### config.mk
export PLATFORM = asap7
export DESIGN_NAME = circle_raster_gen
export DESIGN_NICKNAME = d
export VERILOG_FILES = /design/src/rtl/raster_pkg.sv /design/src/rtl/midpoint_stepper.sv /design/src/rtl/circle_raster_gen.sv
export SDC_FILE = /design/constraint.sdc
export NUM_CORES = 1
export LEC_CHECK = 0
export ABC_AREA = 1
export BUFFER_PORTS_ARGS = -buffer_cell BUFx2_ASAP7_75t_R
export CORE_ASPECT_RATIO = 0.6
export CORE_MARGIN = 1
export CORE_UTILIZATION = 57
export CORNER = BC
export CTS_CLUSTER_DIAMETER = 50
export CTS_CLUSTER_SIZE = 20
export DETAILED_ROUTE_END_ITERATION = 12
export PLACE_DENSITY = 0.8
export SLEW_MARGIN = 20
export SYNTH_ARGS = -nofsm -noshare
export SYNTH_HDL_FRONTEND = slang
export SYNTH_SLANG_ARGS = --single-unit
### constraint.sdc
# times in ps, capacitances in fF
create_clock -name clk -period 490 [get_ports clk]
set_clock_uncertainty 5 [all_clocks]
set_input_delay 98 -clock clk [delete_from_list [all_inputs] [get_ports clk]]
set_output_delay 98 -clock clk [all_outputs]
set_load 0.5 [all_outputs]
### src/rtl/raster_pkg.sv
// Shared types and index constants for the circle rasteriser.
// Octant names read as (x offset, y offset) relative to the centre; N marks subtraction.
package raster_pkg;

   typedef enum logic [2:0] {
      IDLE,
      INIT,
      EMIT,
      STEP,
      DONE
   } state_e;

   typedef enum logic {
      MODE_OUTLINE = 1'b0,
      MODE_FILLED  = 1'b1
   } mode_e;

   localparam logic [2:0] OCT_OX_OY   = 3'd0;
   localparam logic [2:0] OCT_OY_OX   = 3'd1;
   localparam logic [2:0] OCT_NOX_OY  = 3'd2;
   localparam logic [2:0] OCT_NOY_OX  = 3'd3;
   localparam logic [2:0] OCT_NOX_NOY = 3'd4;
   localparam logic [2:0] OCT_NOY_NOX = 3'd5;
   localparam logic [2:0] OCT_OX_NOY  = 3'd6;
   localparam logic [2:0] OCT_OY_NOX  = 3'd7;

   // Filled spans: rows cy+oy, cy-oy (half-width ox), then cy+ox, cy-ox (half-width oy).
   localparam logic [2:0] SPAN_POS_OY = 3'd0;
   localparam logic [2:0] SPAN_NEG_OY = 3'd1;
   localparam logic [2:0] SPAN_POS_OX = 3'd2;
   localparam logic [2:0] SPAN_NEG_OX = 3'd3;

endpackage

### src/rtl/midpoint_stepper.sv
// Midpoint-circle state (ox, oy, decision term) for one octant walk.
// 'more' reports whether the iteration that a STEP would produce still has oy <= ox.
module midpoint_stepper #(
   parameter int DW = 8
) (
   input  logic                 clk,
   input  logic                 rst_n,
   input  logic                 init,
   input  logic                 step,
   input  logic [DW-1:0]        diameter,
   output logic signed [DW+1:0] ox,
   output logic signed [DW+1:0] oy,
   output logic                 more
);
   localparam int CW = DW + 2;

   logic signed [CW-1:0] ox_q, ox_d;
   logic signed [CW-1:0] oy_q, oy_d;
   logic signed [CW-1:0] crit_q, crit_d;
   logic signed [CW-1:0] radius, oy_inc, ox_dec, ox_nxt;
   logic                 crit_le0;

   // ox is signed so that r=0 steps to ox=-1 and terminates after one iteration.
   always_comb begin
      radius   = CW'(diameter >> 1);
      oy_inc   = oy_q + CW'(1);
      ox_dec   = ox_q - CW'(1);
      crit_le0 = crit_q[CW-1] || (crit_q == '0);
      ox_nxt   = crit_le0 ? ox_q : ox_dec;
      more     = (oy_inc <= ox_nxt);

      ox_d   = ox_q;
      oy_d   = oy_q;
      crit_d = crit_q;
      if (init) begin
         ox_d   = radius;
         oy_d   = '0;
         crit_d = CW'(1) - radius;
      end else if (step) begin
         oy_d = oy_inc;
         ox_d = ox_nxt;
         if (crit_le0) begin
            crit_d = crit_q + (oy_inc <<< 1) + CW'(1);
         end else begin
            crit_d = crit_q + ((oy_inc - ox_dec) <<< 1) + CW'(1);
         end
      end
   end

   always_ff @(posedge clk) begin
      if (rst_n) begin
         ox_q   <= '0;
         oy_q   <= '0;
         crit_q <= '0;
      end else begin
         ox_q   <= ox_d;
         oy_q   <= oy_d;
         crit_q <= crit_d;
      end
   end

   assign ox = ox_q;
   assign oy = oy_q;

endmodule

### src/rtl/circle_raster_gen.sv
// Circle / filled-disc rasteriser feeding the VGA adapter, with clipping and backpressure.
// Output registers lag the generator by one cycle; a stalled visible pixel freezes everything.
module circle_raster_gen
   import raster_pkg::*;
#(
   parameter int SCREEN_W = 160,
   parameter int SCREEN_H = 120,
   parameter int XW       = 8,
   parameter int YW       = 7,
   parameter int DW       = 8
) (
   input  logic          clk,
   input  logic          rst_n,
   input  logic [2:0]    colour,
   input  logic [XW-1:0] centre_x,
   input  logic [YW-1:0] centre_y,
   input  logic [DW-1:0] diameter,
   input  logic          mode,
   input  logic          start,
   input  logic          vga_ready,
   output logic          done,
   output logic [XW-1:0] vga_x,
   output logic [YW-1:0] vga_y,
   output logic [2:0]    vga_colour,
   output logic          vga_plot
);
   localparam int XCW = XW + 2;
   localparam int YCW = YW + 2;
   localparam int CW  = DW + 2;
   localparam logic signed [XCW-1:0] X_LIM = XCW'(SCREEN_W);
   localparam logic signed [YCW-1:0] Y_LIM = YCW'(SCREEN_H);

   state_e                state_q, state_d;
   mode_e                 mode_q, mode_d;
   logic [2:0]            idx_q, idx_d;
   logic signed [XCW-1:0] k_q, k_d;
   logic [2:0]            colour_q, colour_d;
   logic [XW-1:0]         cx_q, cx_d;
   logic [YW-1:0]         cy_q, cy_d;
   logic [DW-1:0]         diam_q, diam_d;
   logic                  plot_q, plot_d;
   logic                  done_q, done_d;
   logic [XW-1:0]         x_q, x_d;
   logic [YW-1:0]         y_q, y_d;
   logic [2:0]            pix_colour_q, pix_colour_d;

   logic signed [CW-1:0]  ox, oy;
   logic                  more, init, step, stall;
   logic signed [XCW-1:0] cx_s, ox_x, oy_x, hw_x, cand_x;
   logic signed [YCW-1:0] cy_s, ox_y, oy_y, cand_y;
   logic                  onscreen, span_last, last_cand;

   midpoint_stepper #(.DW(DW)) u_stepper (
      .clk      (clk),
      .rst_n    (rst_n),
      .init     (init),
      .step     (step),
      .diameter (diam_q),
      .ox       (ox),
      .oy       (oy),
      .more     (more)
   );

   assign cx_s  = {2'b00, cx_q};
   assign cy_s  = {2'b00, cy_q};
   assign ox_x  = XCW'(ox);
   assign oy_x  = XCW'(oy);
   assign ox_y  = YCW'(ox);
   assign oy_y  = YCW'(oy);
   assign stall = plot_q && !vga_ready;

   // Current candidate: octant point in outline mode, k-th pixel of the current span when filled.
   always_comb begin
      hw_x      = (idx_q == SPAN_POS_OY || idx_q == SPAN_NEG_OY) ? ox_x : oy_x;
      span_last = (k_q == (hw_x <<< 1));
      cand_x    = cx_s;
      cand_y    = cy_s;
      last_cand = 1'b0;
      if (mode_q == MODE_OUTLINE) begin
         case (idx_q)
            OCT_OX_OY:   begin cand_x = cx_s + ox_x; cand_y = cy_s + oy_y; end
            OCT_OY_OX:   begin cand_x = cx_s + oy_x; cand_y = cy_s + ox_y; end
            OCT_NOX_OY:  begin cand_x = cx_s - ox_x; cand_y = cy_s + oy_y; end
            OCT_NOY_OX:  begin cand_x = cx_s - oy_x; cand_y = cy_s + ox_y; end
            OCT_NOX_NOY: begin cand_x = cx_s - ox_x; cand_y = cy_s - oy_y; end
            OCT_NOY_NOX: begin cand_x = cx_s - oy_x; cand_y = cy_s - ox_y; end
            OCT_OX_NOY:  begin cand_x = cx_s + ox_x; cand_y = cy_s - oy_y; end
            OCT_OY_NOX:  begin cand_x = cx_s + oy_x; cand_y = cy_s - ox_y; end
         endcase
         last_cand = (idx_q == OCT_OY_NOX);
      end else begin
         cand_x = cx_s - hw_x + k_q;
         case (idx_q)
            SPAN_POS_OY: cand_y = cy_s + oy_y;
            SPAN_NEG_OY: cand_y = cy_s - oy_y;
            SPAN_POS_OX: cand_y = cy_s + ox_y;
            SPAN_NEG_OX: cand_y = cy_s - ox_y;
            default:     cand_y = cy_s;
         endcase
         last_cand = (idx_q == SPAN_NEG_OX) && span_last;
      end
      onscreen = !cand_x[XCW-1] && (cand_x < X_LIM) && !cand_y[YCW-1] && (cand_y < Y_LIM);
   end

   // Next-state and registered-output logic; nothing advances while a visible pixel is refused.
   always_comb begin
      state_d      = state_q;
      mode_d       = mode_q;
      idx_d        = idx_q;
      k_d          = k_q;
      colour_d     = colour_q;
      cx_d         = cx_q;
      cy_d         = cy_q;
      diam_d       = diam_q;
      plot_d       = plot_q;
      done_d       = done_q;
      x_d          = x_q;
      y_d          = y_q;
      pix_colour_d = pix_colour_q;
      init         = 1'b0;
      step         = 1'b0;
      if (!stall) begin
         case (state_q)
            IDLE: begin
               plot_d = 1'b0;
               done_d = 1'b0;
               if (start) begin
                  colour_d = colour;
                  cx_d     = centre_x;
                  cy_d     = centre_y;
                  diam_d   = diameter;
                  mode_d   = mode_e'(mode);
                  state_d  = INIT;
               end
            end
            INIT: begin
               init    = 1'b1;
               plot_d  = 1'b0;
               idx_d   = '0;
               k_d     = '0;
               state_d = EMIT;
            end
            EMIT: begin
               plot_d = onscreen;
               if (onscreen) begin
                  x_d          = cand_x[XW-1:0];
                  y_d          = cand_y[YW-1:0];
                  pix_colour_d = colour_q;
               end
               if (last_cand) begin
                  idx_d   = '0;
                  k_d     = '0;
                  state_d = STEP;
               end else if (mode_q == MODE_OUTLINE || span_last) begin
                  idx_d = idx_q + 3'd1;
                  k_d   = '0;
               end else begin
                  k_d = k_q + XCW'(1);
               end
            end
            STEP: begin
               step    = 1'b1;
               plot_d  = 1'b0;
               state_d = more ? EMIT : DONE;
            end
            DONE: begin
               plot_d = 1'b0;
               done_d = start;
               if (!start) begin
                  state_d = IDLE;
               end
            end
            default: state_d = IDLE;
         endcase
      end
   end

   always_ff @(posedge clk) begin
      if (rst_n) begin
         state_q      <= IDLE;
         mode_q       <= MODE_OUTLINE;
         idx_q        <= '0;
         k_q          <= '0;
         colour_q     <= '0;
         cx_q         <= '0;
         cy_q         <= '0;
         diam_q       <= '0;
         plot_q       <= 1'b0;
         done_q       <= 1'b0;
         x_q          <= '0;
         y_q          <= '0;
         pix_colour_q <= '0;
      end else begin
         state_q      <= state_d;
         mode_q       <= mode_d;
         idx_q        <= idx_d;
         k_q          <= k_d;
         colour_q     <= colour_d;
         cx_q         <= cx_d;
         cy_q         <= cy_d;
         diam_q       <= diam_d;
         plot_q       <= plot_d;
         done_q       <= done_d;
         x_q          <= x_d;
         y_q          <= y_d;
         pix_colour_q <= pix_colour_d;
      end
   end

   assign done       = done_q;
   assign vga_plot   = plot_q;
   assign vga_x      = x_q;
   assign vga_y      = y_q;
   assign vga_colour = pix_colour_q;

endmodule

Yosys cells after proc, flatten, opt, wreduce, memory -nomap -nowiden --
Index checks and enable logic that the tools add are counted. Widths: inputs -> output; s select.
Word-level totals: bits in registers 93, input port bits 31, output and inout bits 20, logic and storage cells 123
Operators by class: $add $sub $neg 20, $lt $le $gt $ge 3, eq/ne operators 16, multiplexer cells 30, bitwise gates (word level) 2, reduce and logical (&&, ||, !) cells 35
Operator list (number):
- $mux 10 | 8
- $pmux 9 s4 | 2
- $add 10x2->10 const B | 4
- $pmux 10 s4 | 1
- $add 10x10->10 | 3
- $sub 9x10->10 | 3
- $add 9x10->10 | 2
- $pmux 10 s2 | 1
- $add 8x9->9 | 2
- $mux 3 | 6
- $reduce_or 2->1 | 9
- $sub 8x9->9 | 2
- $eq 3x3->1 const B | 5
- $pmux 3 s5 | 1
- $mux 7 | 2
- $eq 3x2->1 const B | 4
- $eq 10x10->1 | 1
- $le 10x10->1 | 1
- $logic_not 10->1 | 1
- $lt 10x9->1 const B | 1
- $sub 10x2->10 const B | 1
- $lt 9x8->1 const B | 1
- $mux 9 | 1
- $reduce_and 3->1 | 3
- 18 further kinds | 41

Depth between registers and ports, before layout --
Gate-level depths: netlist of the first run.
depth in word-level cells 11, mapped depth 25, depth with buffers taken out 22

Cells and area by module --
Synthesis of the first run repeated with hierarchy kept, for this count alone.
Second synthesis, totals: cells, all modules 1485, area total of the unflattened synthesis 165.833 um2
Modules (own cells, without submodules):
- circle_raster_gen | instances 1, cells an instance 998, area each 111.756 um2
- midpoint_stepper | instances 1, cells an instance 487, area each 54.077 um2

Worst setup path after synthesis of the first run --
OpenSTA, ideal clock, no wires.
path kind reg-to-reg, from register idx_q[2], to register pix_colour_q[1], in the netlist vga_colour[1], library setup time 15.4 ps, arrival 477.8 ps, required time 469.6 ps, setup slack -8.2 ps, cell stages (with the launch flop) 23, path buffers 4, clock period less this slack 498.2 ps, path through DFFHQNx1 > BUFx6f > NAND2x1 > BUFx3 > BUFx3 > AO21x1 > FAx1 > FAx1 > INVx1 > NAND2x1 > AOI211x1 > OAI21x1 > OAI21x1 > AND2x2 > OAI21x1 > NAND2x1 > NOR2x1 > NAND2x1 > AOI21x1 > NAND3x2 > BUFx6f > AND2x4 > NOR2x2
On the way: word-level cells in the longest chain between the ends 11
RTL lines:
- from (decl) | line circle_raster_gen.sv:35 | logic [2:0] idx_q, idx_d;
- from (signal assigned) | line circle_raster_gen.sv:196 | idx_q <= idx_d;
- $eq 3x1->1 or $logic_not 3->1 (tied branches) | line circle_raster_gen.sv:74, circle_raster_gen.sv:80, circle_raster_gen.sv:93
- $logic_or 1x1->1 | line circle_raster_gen.sv:74 | hw_x = (idx_q == SPAN_POS_OY || idx_q == SPAN_NEG_OY) ? ox_x : oy_x;
- $mux 10 | line circle_raster_gen.sv:74
- $sub 9x10->10 | line circle_raster_gen.sv:92 | cand_x = cx_s - hw_x + k_q;
- $add 10x10->10 | line circle_raster_gen.sv:92
- $mux 10 | line circle_raster_gen.sv:79 | if (mode_q == MODE_OUTLINE) begin
- $lt 10x9->1 or $logic_not 1->1 (tied branches) | line circle_raster_gen.sv:102 | onscreen = !cand_x[XCW-1] && (cand_x < X_LIM) && !cand_y[YCW-1] && (cand_y < Y_LIM);
- $logic_and 1x1->1 (2 in series) | line circle_raster_gen.sv:102
- $logic_and 1x1->1 (*) | line circle_raster_gen.sv:102
- $reduce_and 3->1 (no source line) (*)
- to (signal assigned) | line circle_raster_gen.sv:206 | pix_colour_q <= pix_colour_d;
- to (decl) | line circle_raster_gen.sv:45 | logic [2:0] pix_colour_q, pix_colour_d;
Mark *: on every way between the ends. The rest lies on a longest branch, timed or not. A chain may end at the register's enable or synchronous reset.

Worst setup path after layout of the first run --
from register idx_q[2], to register y_q[0], in the netlist vga_y[0]
On the way: word-level cells in the longest chain between the ends 11
RTL lines:
- $eq 3x1->1 or $logic_not 3->1 (tied branches) | line circle_raster_gen.sv:74, circle_raster_gen.sv:80, circle_raster_gen.sv:93
- $logic_or 1x1->1 | line circle_raster_gen.sv:74
- $mux 10 | line circle_raster_gen.sv:74
- $sub 9x10->10 | line circle_raster_gen.sv:92
- $add 10x10->10 | line circle_raster_gen.sv:92
- $mux 10 | line circle_raster_gen.sv:79
- $lt 10x9->1 or $logic_not 1->1 (tied branches) | line circle_raster_gen.sv:102
- $logic_and 1x1->1 (3 in series) | line circle_raster_gen.sv:102
- $reduce_and 3->1 (no source line)
- to (signal assigned) | line circle_raster_gen.sv:205 | y_q <= y_d;
- to (decl) | line circle_raster_gen.sv:44 | logic [YW-1:0] y_q, y_d;
Several ways; a longest one is shown, not always the timed one.

==> flow_summary.yaml, run 1 <==
synthesis:
  synth.yosys.seq_area_share_pct: 16.69
  synth_top_area_share_pct: 16.69
  syn_avg_cell_area_um2: 0.1145
  syn_area_um2: 160.7
  synth_cells: 1404
  ys_ff_latch: 92
  synth_area_leaders: "DFFHQNx1 (17%), NAND2x1 (8.8%), XOR2x2 (8.6%)"
  syn_nets: 1469
  ys.warnings.count: 1
  synth.distinct_cells: 42
  yosysTopAreaCell: "DFFHQNx1"
drt:
  drt-total-wl_um: 3807
  vias: 12080
  final_antenna_net_count: 0
  routed_via_density: 7.803
  avgRoutedWirePerCell_um: 2.459
  drc_errors: 0
  first_pass_iters: 4
  first_iter_violations: 231
global_route:
  track_usage_pct: 13.11
  top_usage_layer: "M2"
  grt_max_degree: 53
  m3_usage_pct: 20.32
  m2_usage_pct: 34.78
  grt_pass1_wl_um: 5788
  grt_overflow_total: 0
  first_global_vias: 10690
  gr-usage-m4_pct: 8.135
clock_network:
  cts_htree_levels: 3
  cts_buffers: 9
  ctsHoldBuffers: 0
  cts.sinks: 92
  cts.clk_slew.worst_paths_ps: 16
  cts_root_buf: "BUFx8"
  clk_path_buf_depth: 2
  worstSkewPairLatency_ps: 48
  cts_tree: "built"
setup_path:
  crit_slowest_cell: "FAx1"
  critPathBufInv: 3
  r2r_setup_slack_ps: 17
  cpMostUsedCell: "OAI21x1"
  crit_chain: "NAND2x2, NOR2x1, AO21x1, FAx1, INVx1, FAx1, FAx1, INVx1, NAND2x1, AOI211x1, OAI21x1, OAI21x1, OAI21x1, OAI21x1, NAND2x1, NOR2x1, NAND2x1, AOI21x1, NAND3x2, BUFx6f, OAI21x1, NOR2x2"
  path_delay_family: "compound AO/OA/AOI/OAI gates"
  path_class: "flip-flop to flip-flop"
  crit_path_max_incr_delay_ps: 55
  end_kind: "flip-flop"
  cp.arrival_ps: 507
  worstPathMaxFanout: 10
  cp.required_ps: 524
  cp-start-kind: "flip-flop"
cells_and_area:
  area_growth_pct: 4.944
  n_antenna_cell: 0
  post-route-util_pct: 61.53
  drive_gt1_share_pct: 29.50
  final_nets: 1514
  final_area_um2: 168.7
floorplanning:
  die_w_um: 23.68
  initial_core_util_pct: 58.63
  die_area_um2: 355.3
  core_area_um2: 274.1
  die_h_um: 15.01
  io-pin-count: 51
  rows: 47
sta:
  relSlewSlack_pct: 58.15
  period_share_pct: 96.51
  max_clock_freq_mhz: 2115
  period_needed_ps: 472.9
  worst_pin_slew_ps: 133.9
  hold_viol: 0
  slew_viol_final: 0
  setup_viol: 0
placed_design:
  gp_congestion: 0.6521
  dpl_cell_area_um2: 165.5
  hpwl_um: 3214
  port_buffers: 49
flow_run:
  cap_violations: 0
hold_path:
  hold_path_class: "flip-flop to flip-flop"
run_status:
  status: "finished clean"
final cells by class:
cell class              count  area, µm²
clock buffers              11      2.085
inverters                 234      10.54
well taps                  94      2.741
multi-input cells        1014      117.7
clock inverters             5     0.6124
repair buffers             98      8.092
flip-flops and latches     92      26.87
fillers                  1404      105.4
worst reg2reg max path: cells and delay by family, from the launching register on:
family | cells | stage delay, ps
AOI/OAI and AO/OA | 8 | 129
and+or+nand+nor | 8 | 121
adders and majority gates | 3 | 115
buffers and inverters | 3 | 48
DFF | 1 | 47
cells in the mapped netlist (all sizes together):
cell type / instances
AND2: 51
AND3: 24
AND4: 2
AND5: 1
AO21: 77
AO22: 11
AO221: 3
AO32: 4
AOI21: 80
AOI211: 6
AOI22: 6
AOI221: 7
BUF: 64
DFFHQN: 92
FA: 34
INV: 234
MAJ: 8
NAND2: 178
NAND3: 32
NOR2: 152
NOR3: 14
OA21: 51
OA211: 35
OA22: 2
OAI21: 114
OAI22: 6
OR2: 7
OR4: 4
OR5: 5
XNOR2: 14
XOR2: 86
repair_timing:
item,in CTS,in global routing
gates resized for setup,0,3
endpoints found under the setup margin,0,8
setup buffers,0,4
sequential cells by signal, indices dropped and copies added (netlist names), 7 cells and up:
name and cells:
cx_q 8, diam_q 7, cy_q 7, vga_y 7
k_q 10, u_stepper.crit_q 10, u_stepper.oy 10, vga_x 8
u_stepper.ox 10
kinds of logic after synthesis:
kind of cell    count (synthesis)  share of synthesized area, %
buf+inv                       298                         10.10
fa+ha+maj                      42                         4.971
flops                          92                         16.69
compound gates                402                         28.32
simple gates                  470                         29.94
xor+xnor                      100                         9.979
metal layers:
metal | up-vias | routed length [µm]
M1 | 4542 | -
M6 | 0 | 0
M5 | 2 | 39
M7 | - | 0
M2 | 6468 | 1496
M3 | 998 | 1478
M4 | 69 | 793
cell usage in the layout (no fill, tap or decap), types with 45 or more instances in the layout:
master    instances
BUFx3            45
BUFx2            50
OAI21x1         114
INVx1           220
XOR2x2           86
NAND2x1         161
NOR2x1          129
AOI21x1          80
DFFHQNx1         89
OA21x2           51
AO21x1           77
metrics by stage:
step,setup WS (ps),hold WS [ps],cells,setup TNS (ps)
final,17.08,38.39,1548,0
after global routing,-0.005496,40.62,1548,-0.005496
after CTS,8.691,38.94,1544,0
after detailed placement,8.520,38.61,1528,0
after global placement,16.75,38.22,1528,0
after floorplan,1.685,37.68,1404,0
path summary, 6_finish.rpt:
check	cells after the start	end	start
worst min-delay path	3	vga_y[2]	vga_y[2]
worst max register to register	22	vga_y[0]	idx_q[2]
worst min register to register	3	vga_y[2]	vga_y[2]
worst max-delay path	22	vga_y[0]	idx_q[2]
Power of run 1 is not shown: default switching activity piles up to over one toggle a cycle in this logic, so the estimate is an artifact.
==> run 2: changes to the inputs <==
--- a/config.mk
+++ b/config.mk
@@ -14,7 +14,7 @@
 export CTS_CLUSTER_DIAMETER = 50
 export CTS_CLUSTER_SIZE = 20
 export DETAILED_ROUTE_END_ITERATION = 12
-export PLACE_DENSITY = 0.8
+export PLACE_DENSITY = 0.86
 export SLEW_MARGIN = 20
 export SYNTH_ARGS = -nofsm -noshare
 export SYNTH_HDL_FRONTEND = slang
==> run 2 against run 1 <==
Compared with the run above:
- largest cell class unchanged
- non-clock buffer count is 3 higher
- die area stayed put
- worst setup slack improved by 1.3 ps
- critical path type unchanged
- core utilization rose by 0.064 points
- maximum frequency rose by 0.29%
- sequential share of layout area barely moved
- first-iteration DRC count is 11% lower
- hold slack worse by 0.14 ps
- routed wire length is 1.0% lower
==> flow_summary.yaml, run 2 (synthesis results as in run 1) <==
run_status:
  status: "finished clean"
cells_and_area:
  final_common_cell: "INVx1"
  drive_gt1_share_pct: 29.44
  n_antenna_cell: 0
  final_cell_mix: "INVx1 (220), NAND2x1 (162), NOR2x1 (129)"
  final_area_um2: 168.8
  final_nets: 1517
  area_growth_pct: 5.053
clock_network:
  cts_tree: "built"
  cts.sinks: 92
  clk_path_buf_depth: 2
  worstSkewPairLatency_ps: 48
  cts_buffers: 9
  cts_htree_levels: 3
  ctsHoldBuffers: 0
  post_cts_resized: 0
  cts_root_buf: "BUFx8"
  cts.clk_slew.worst_paths_ps: 19
drt:
  vias: 12160
  drt-total-wl_um: 3768
  wl_m4_um: 849
  first_pass_iters: 4
  wl_m3_um: 1447
  routed_via_density: 7.841
  avgRoutedWirePerCell_um: 2.429
  first_iter_violations: 205
  wl_m2_um: 1422
  final_antenna_net_count: 0
  drc_errors: 0
sta:
  worst_pin_slew_ps: 121.5
  finalHoldWorstSlack_ps: 38.25
  period_needed_ps: 471.6
  slew_viol_final: 0
  setup_slack_ps: 18.43
  max_clock_freq_mhz: 2121
  period_share_pct: 96.24
  hold_viol: 0
  setup_viol: 0
  relSlewSlack_pct: 62.03
floorplanning:
  core_area_um2: 274.1
  die_area_um2: 355.3
  initial_core_util_pct: 58.63
  die_w_um: 23.68
  rows: 47
  die_h_um: 15.01
  io-pin-count: 51
setup_path:
  worstPathMaxFanout: 15
  cp-start-kind: "flip-flop"
  reg2reg_to: "vga_x[6]"
  cp.required_ps: 522
  reg2regPathDepth: 23
  end_kind: "flip-flop"
  cp.arrival_ps: 503
  r2r_setup_slack_ps: 18
  path_class: "flip-flop to flip-flop"
  r2r_start: "idx_q[2]"
placed_design:
  post-place-ws_ps: 3.067
  dpl_cell_area_um2: 165.4
  hpwl_um: 3157
  gp_congestion: 0.6597
  port_buffers: 49
global_route:
  first_global_vias: 10840
  grt_pass1_wl_um: 5790
  track_usage_pct: 13.00
  grt_overflow_total: 0
  grt_max_degree: 53
hold_path:
  hold_path_class: "flip-flop to flip-flop"
  holdPathEnd: "vga_y[2]"
  whs_path_depth: 3
  min_from: "vga_y[2]"
flow_run:
  cap_violations: 0
## run 2: changes by cell type in the layout (fill, tap and decap cells not counted), sizes merged
| cell | change |
|---|---|
| CKINVDC | +2 |
| BUF | +1 |
## run 2: repair_timing
item / in CTS / in global routing
endpoints found under the setup margin: 0 / 7
endpoints found under the hold margin: 0 / 0
setup buffers: 0 / 8
## run 2: area by class of cell
type / instances / area, µm²
multi-input combinational: 1014 / 117.7
fill: 1347 / 105.3
sequential: 92 / 26.84
inverter: 234 / 10.54
timing repair buffer: 101 / 8.296
tap: 94 / 2.741
clock buffer: 9 / 1.575
clock inverter: 7 / 1.181
## run 2: worst max path at each step
stage,startpoint,to,slack [ps],depth (start not counted)
after floorplan,idx_q[2],vga_colour[1],2,24
after global placement,idx_q[2],vga_colour[2],10,21
after detailed placement,idx_q[2],vga_colour[2],3,21
after CTS,idx_q[2],vga_x[3],5,21
after global routing,idx_q[2],vga_y[0],-0.1,22
final,idx_q[2],vga_x[6],18,23
## run 2: routing by layer
metal	vias to the layer above	share of wire (%)	global-route usage [%]
M4	68	23	8.656
M2	6496	38	34.15
M6	0	0.37	0
M7	-	0	0
M5	10	0.90	1.293
M1	4548	-	-
M3	1039	38	20.20
## run 2: critical path: stages, from the launching register on
cell,delay (ps)
DFFHQNx2,45
NAND2x1,21
BUFx6f,19
BUFx6f,17
NOR2x1,11
AO21x1,21
INVx1,11
FAx1,42
XOR2x2,37
INVx1,12
OA21x2,22
AND2x2,17
AOI21x1,8
XOR2x2,22
OAI21x1,6
OAI21x1,9
NAND2x1,14
NOR2x1,11
NAND2x1,14
AOI21x1,17
NAND3x2,29
BUFx3,22
OAI21x1,11
NOR2x2,8
## run 2: through the flow
stage	std cells	utilization, %	setup TNS [ps]
floorplan	1404	-	0
global placement	1527	60.34	0
detailed placement	1527	60.34	0
CTS	1543	61.34	0
global route	1551	61.60	-0.3334
finish	1551	61.60	0
Power of run 2 is left out for the same reason.
==> run 3: changes to the inputs <==
--- a/config.mk
+++ b/config.mk
@@ -7,7 +7,6 @@
 export LEC_CHECK = 0
 export ABC_AREA = 1
 export BUFFER_PORTS_ARGS = -buffer_cell BUFx2_ASAP7_75t_R
-export CORE_ASPECT_RATIO = 0.6
 export CORE_MARGIN = 1
 export CORE_UTILIZATION = 57
 export CORNER = BC
==> run 3 against run 2 <==
Compared with the run above:
- maximum frequency down 0.96%
- flip-flop and latch count unchanged
- final cell count up 1.2%
- die area down 0.62%
==> flow_summary.yaml, run 3 (synthesis results as in run 1) <==
flow_run:
  cap_violations: 0
sta:
  setup_viol: 0
  worst_pin_slew_ps: 105.3
  max_clock_freq_mhz: 2100
  hold_viol: 0
  relSlewSlack_pct: 67.10
  finalHoldWorstSlack_ps: 38.61
  period_needed_ps: 476.2
  period_share_pct: 97.17
  slew_viol_final: 0
  setup_tns_ps: 0
floorplanning:
  core_area_um2: 275.7
  die_w_um: 18.79
  die_area_um2: 353.1
  die_h_um: 18.79
  initial_core_util_pct: 58.29
  rows: 61
  io-pin-count: 51
placed_design:
  gp_congestion: 0.6317
  placedCellCount: 1552
  hpwl_um: 2864
  port_buffers: 49
hold_path:
  hold_path_class: "flip-flop to flip-flop"
  holdPathEnd: "vga_y[4]"
  min_from: "vga_y[4]"
  whs_path_depth: 3
setup_path:
  r2r_setup_slack_ps: 14
  cp-start-kind: "flip-flop"
  cp.required_ps: 528
  cp.arrival_ps: 514
  crit_chain: "NAND2x1, BUFx3, NOR2x1, AO21x1, FAx1, BUFx3, FAx1, INVx1, NAND2x1, AOI211x1, OAI21x1, OAI21x1, AND2x2, OAI21x1, NAND2x1, NOR2x1, NAND2x1, AOI21x1, NAND3x2, BUFx6f, AND2x4, NOR2x2"
  cpMostUsedCell: "NAND2x1"
  reg2reg_to: "vga_colour[2]"
  worstPathMaxFanout: 20
  crit_slowest_cell: "FAx1"
  r2r_start: "idx_q[2]"
  path_class: "flip-flop to flip-flop"
  reg2regPathDepth: 22
  crit_path_max_incr_delay_ps: 65
  end_kind: "flip-flop"
clock_network:
  cts_buffers: 9
  clk_path_buf_depth: 2
  cts_htree_levels: 3
  cts.clk_slew.worst_paths_ps: 22
  cts_root_buf: "BUFx4"
  worstSkewPairLatency_ps: 53
  cts.sinks: 92
  cts_tree: "built"
global_route:
  grt_max_degree: 32
  grt_pass1_wl_um: 5474
  grt_overflow_total: 0
  track_usage_pct: 12.26
  first_global_vias: 10970
cells_and_area:
  fin_cells: 1569
  final_cell_mix: "INVx1 (219), NAND2x1 (162), NOR2x1 (129)"
  fillers: 1338
  final_nets: 1507
  area_growth_pct: 4.509
  post-route-util_pct: 60.92
  n_antenna_cell: 0
  final_common_cell: "INVx1"
  drive_gt1_share_pct: 29.03
drt:
  avgRoutedWirePerCell_um: 2.201
  routed_via_density: 7.594
  drt-total-wl_um: 3454
  first_iter_violations: 165
  vias: 11920
  drc_errors: 0
  first_pass_iters: 4
  final_antenna_net_count: 0
run_status:
  status: "finished clean"
run 3: metrics by stage:
step / cell area, µm² / setup slack [ps]
global route: 168.0 / -2.381
detailed placement: 165.9 / 13.19
floorplan: 160.7 / 1.685
finish: 168.0 / 13.85
CTS: 167.9 / 13.81
global placement: 165.9 / 16.09
run 3: repair_timing:
item | in CTS | in global routing
hold buffers | 0 | 0
gates resized for setup | 0 | 1
setup buffers | 0 | 1
endpoints found under the setup margin | 0 | 10
run 3: worst max-delay path, delay by kind of cell, from the launching register on:
kind	cells	cell delay, ps
simple gates	10	129
compound gates	6	102
fa+ha+maj	2	90
buf+inv	4	84
flops	1	46
run 3: final cells by class:
class / count / area, µm² / area share (%)
Timing Repair Buffer: 91 / 7.363 / 4.384
Clock inverter: 5 / 0.7144 / 0.4253
Inverter: 234 / 10.56 / 6.285
Clock buffer: 11 / 1.268 / 0.7552
Tap cell: 122 / 3.558 / 2.118
Sequential cell: 92 / 26.84 / 15.98
Multi-Input combinational cell: 1014 / 117.7 / 70.05
run 3: worst max path at each step:
stage / cells past startpoint / end / start
floorplan: 24 / vga_colour[1] / idx_q[2]
global placement: 22 / vga_colour[2] / u_stepper.ox[1]
detailed placement: 21 / vga_x[2] / idx_q[2]
CTS: 22 / vga_colour[0] / u_stepper.ox[1]
global route: 22 / vga_colour[2] / idx_q[2]
finish: 22 / vga_colour[2] / idx_q[2]
run 3: layer usage:
metal	wire [µm]	track usage, %	vias up
M1	-	-	4526
M2	1206	28.86	6496
M3	1724	25.72	822
M4	450	2.656	71
M5	72	2.191	0
M6	0	0	0
M7	0	0	-
Power of run 3 is left out for the same reason.
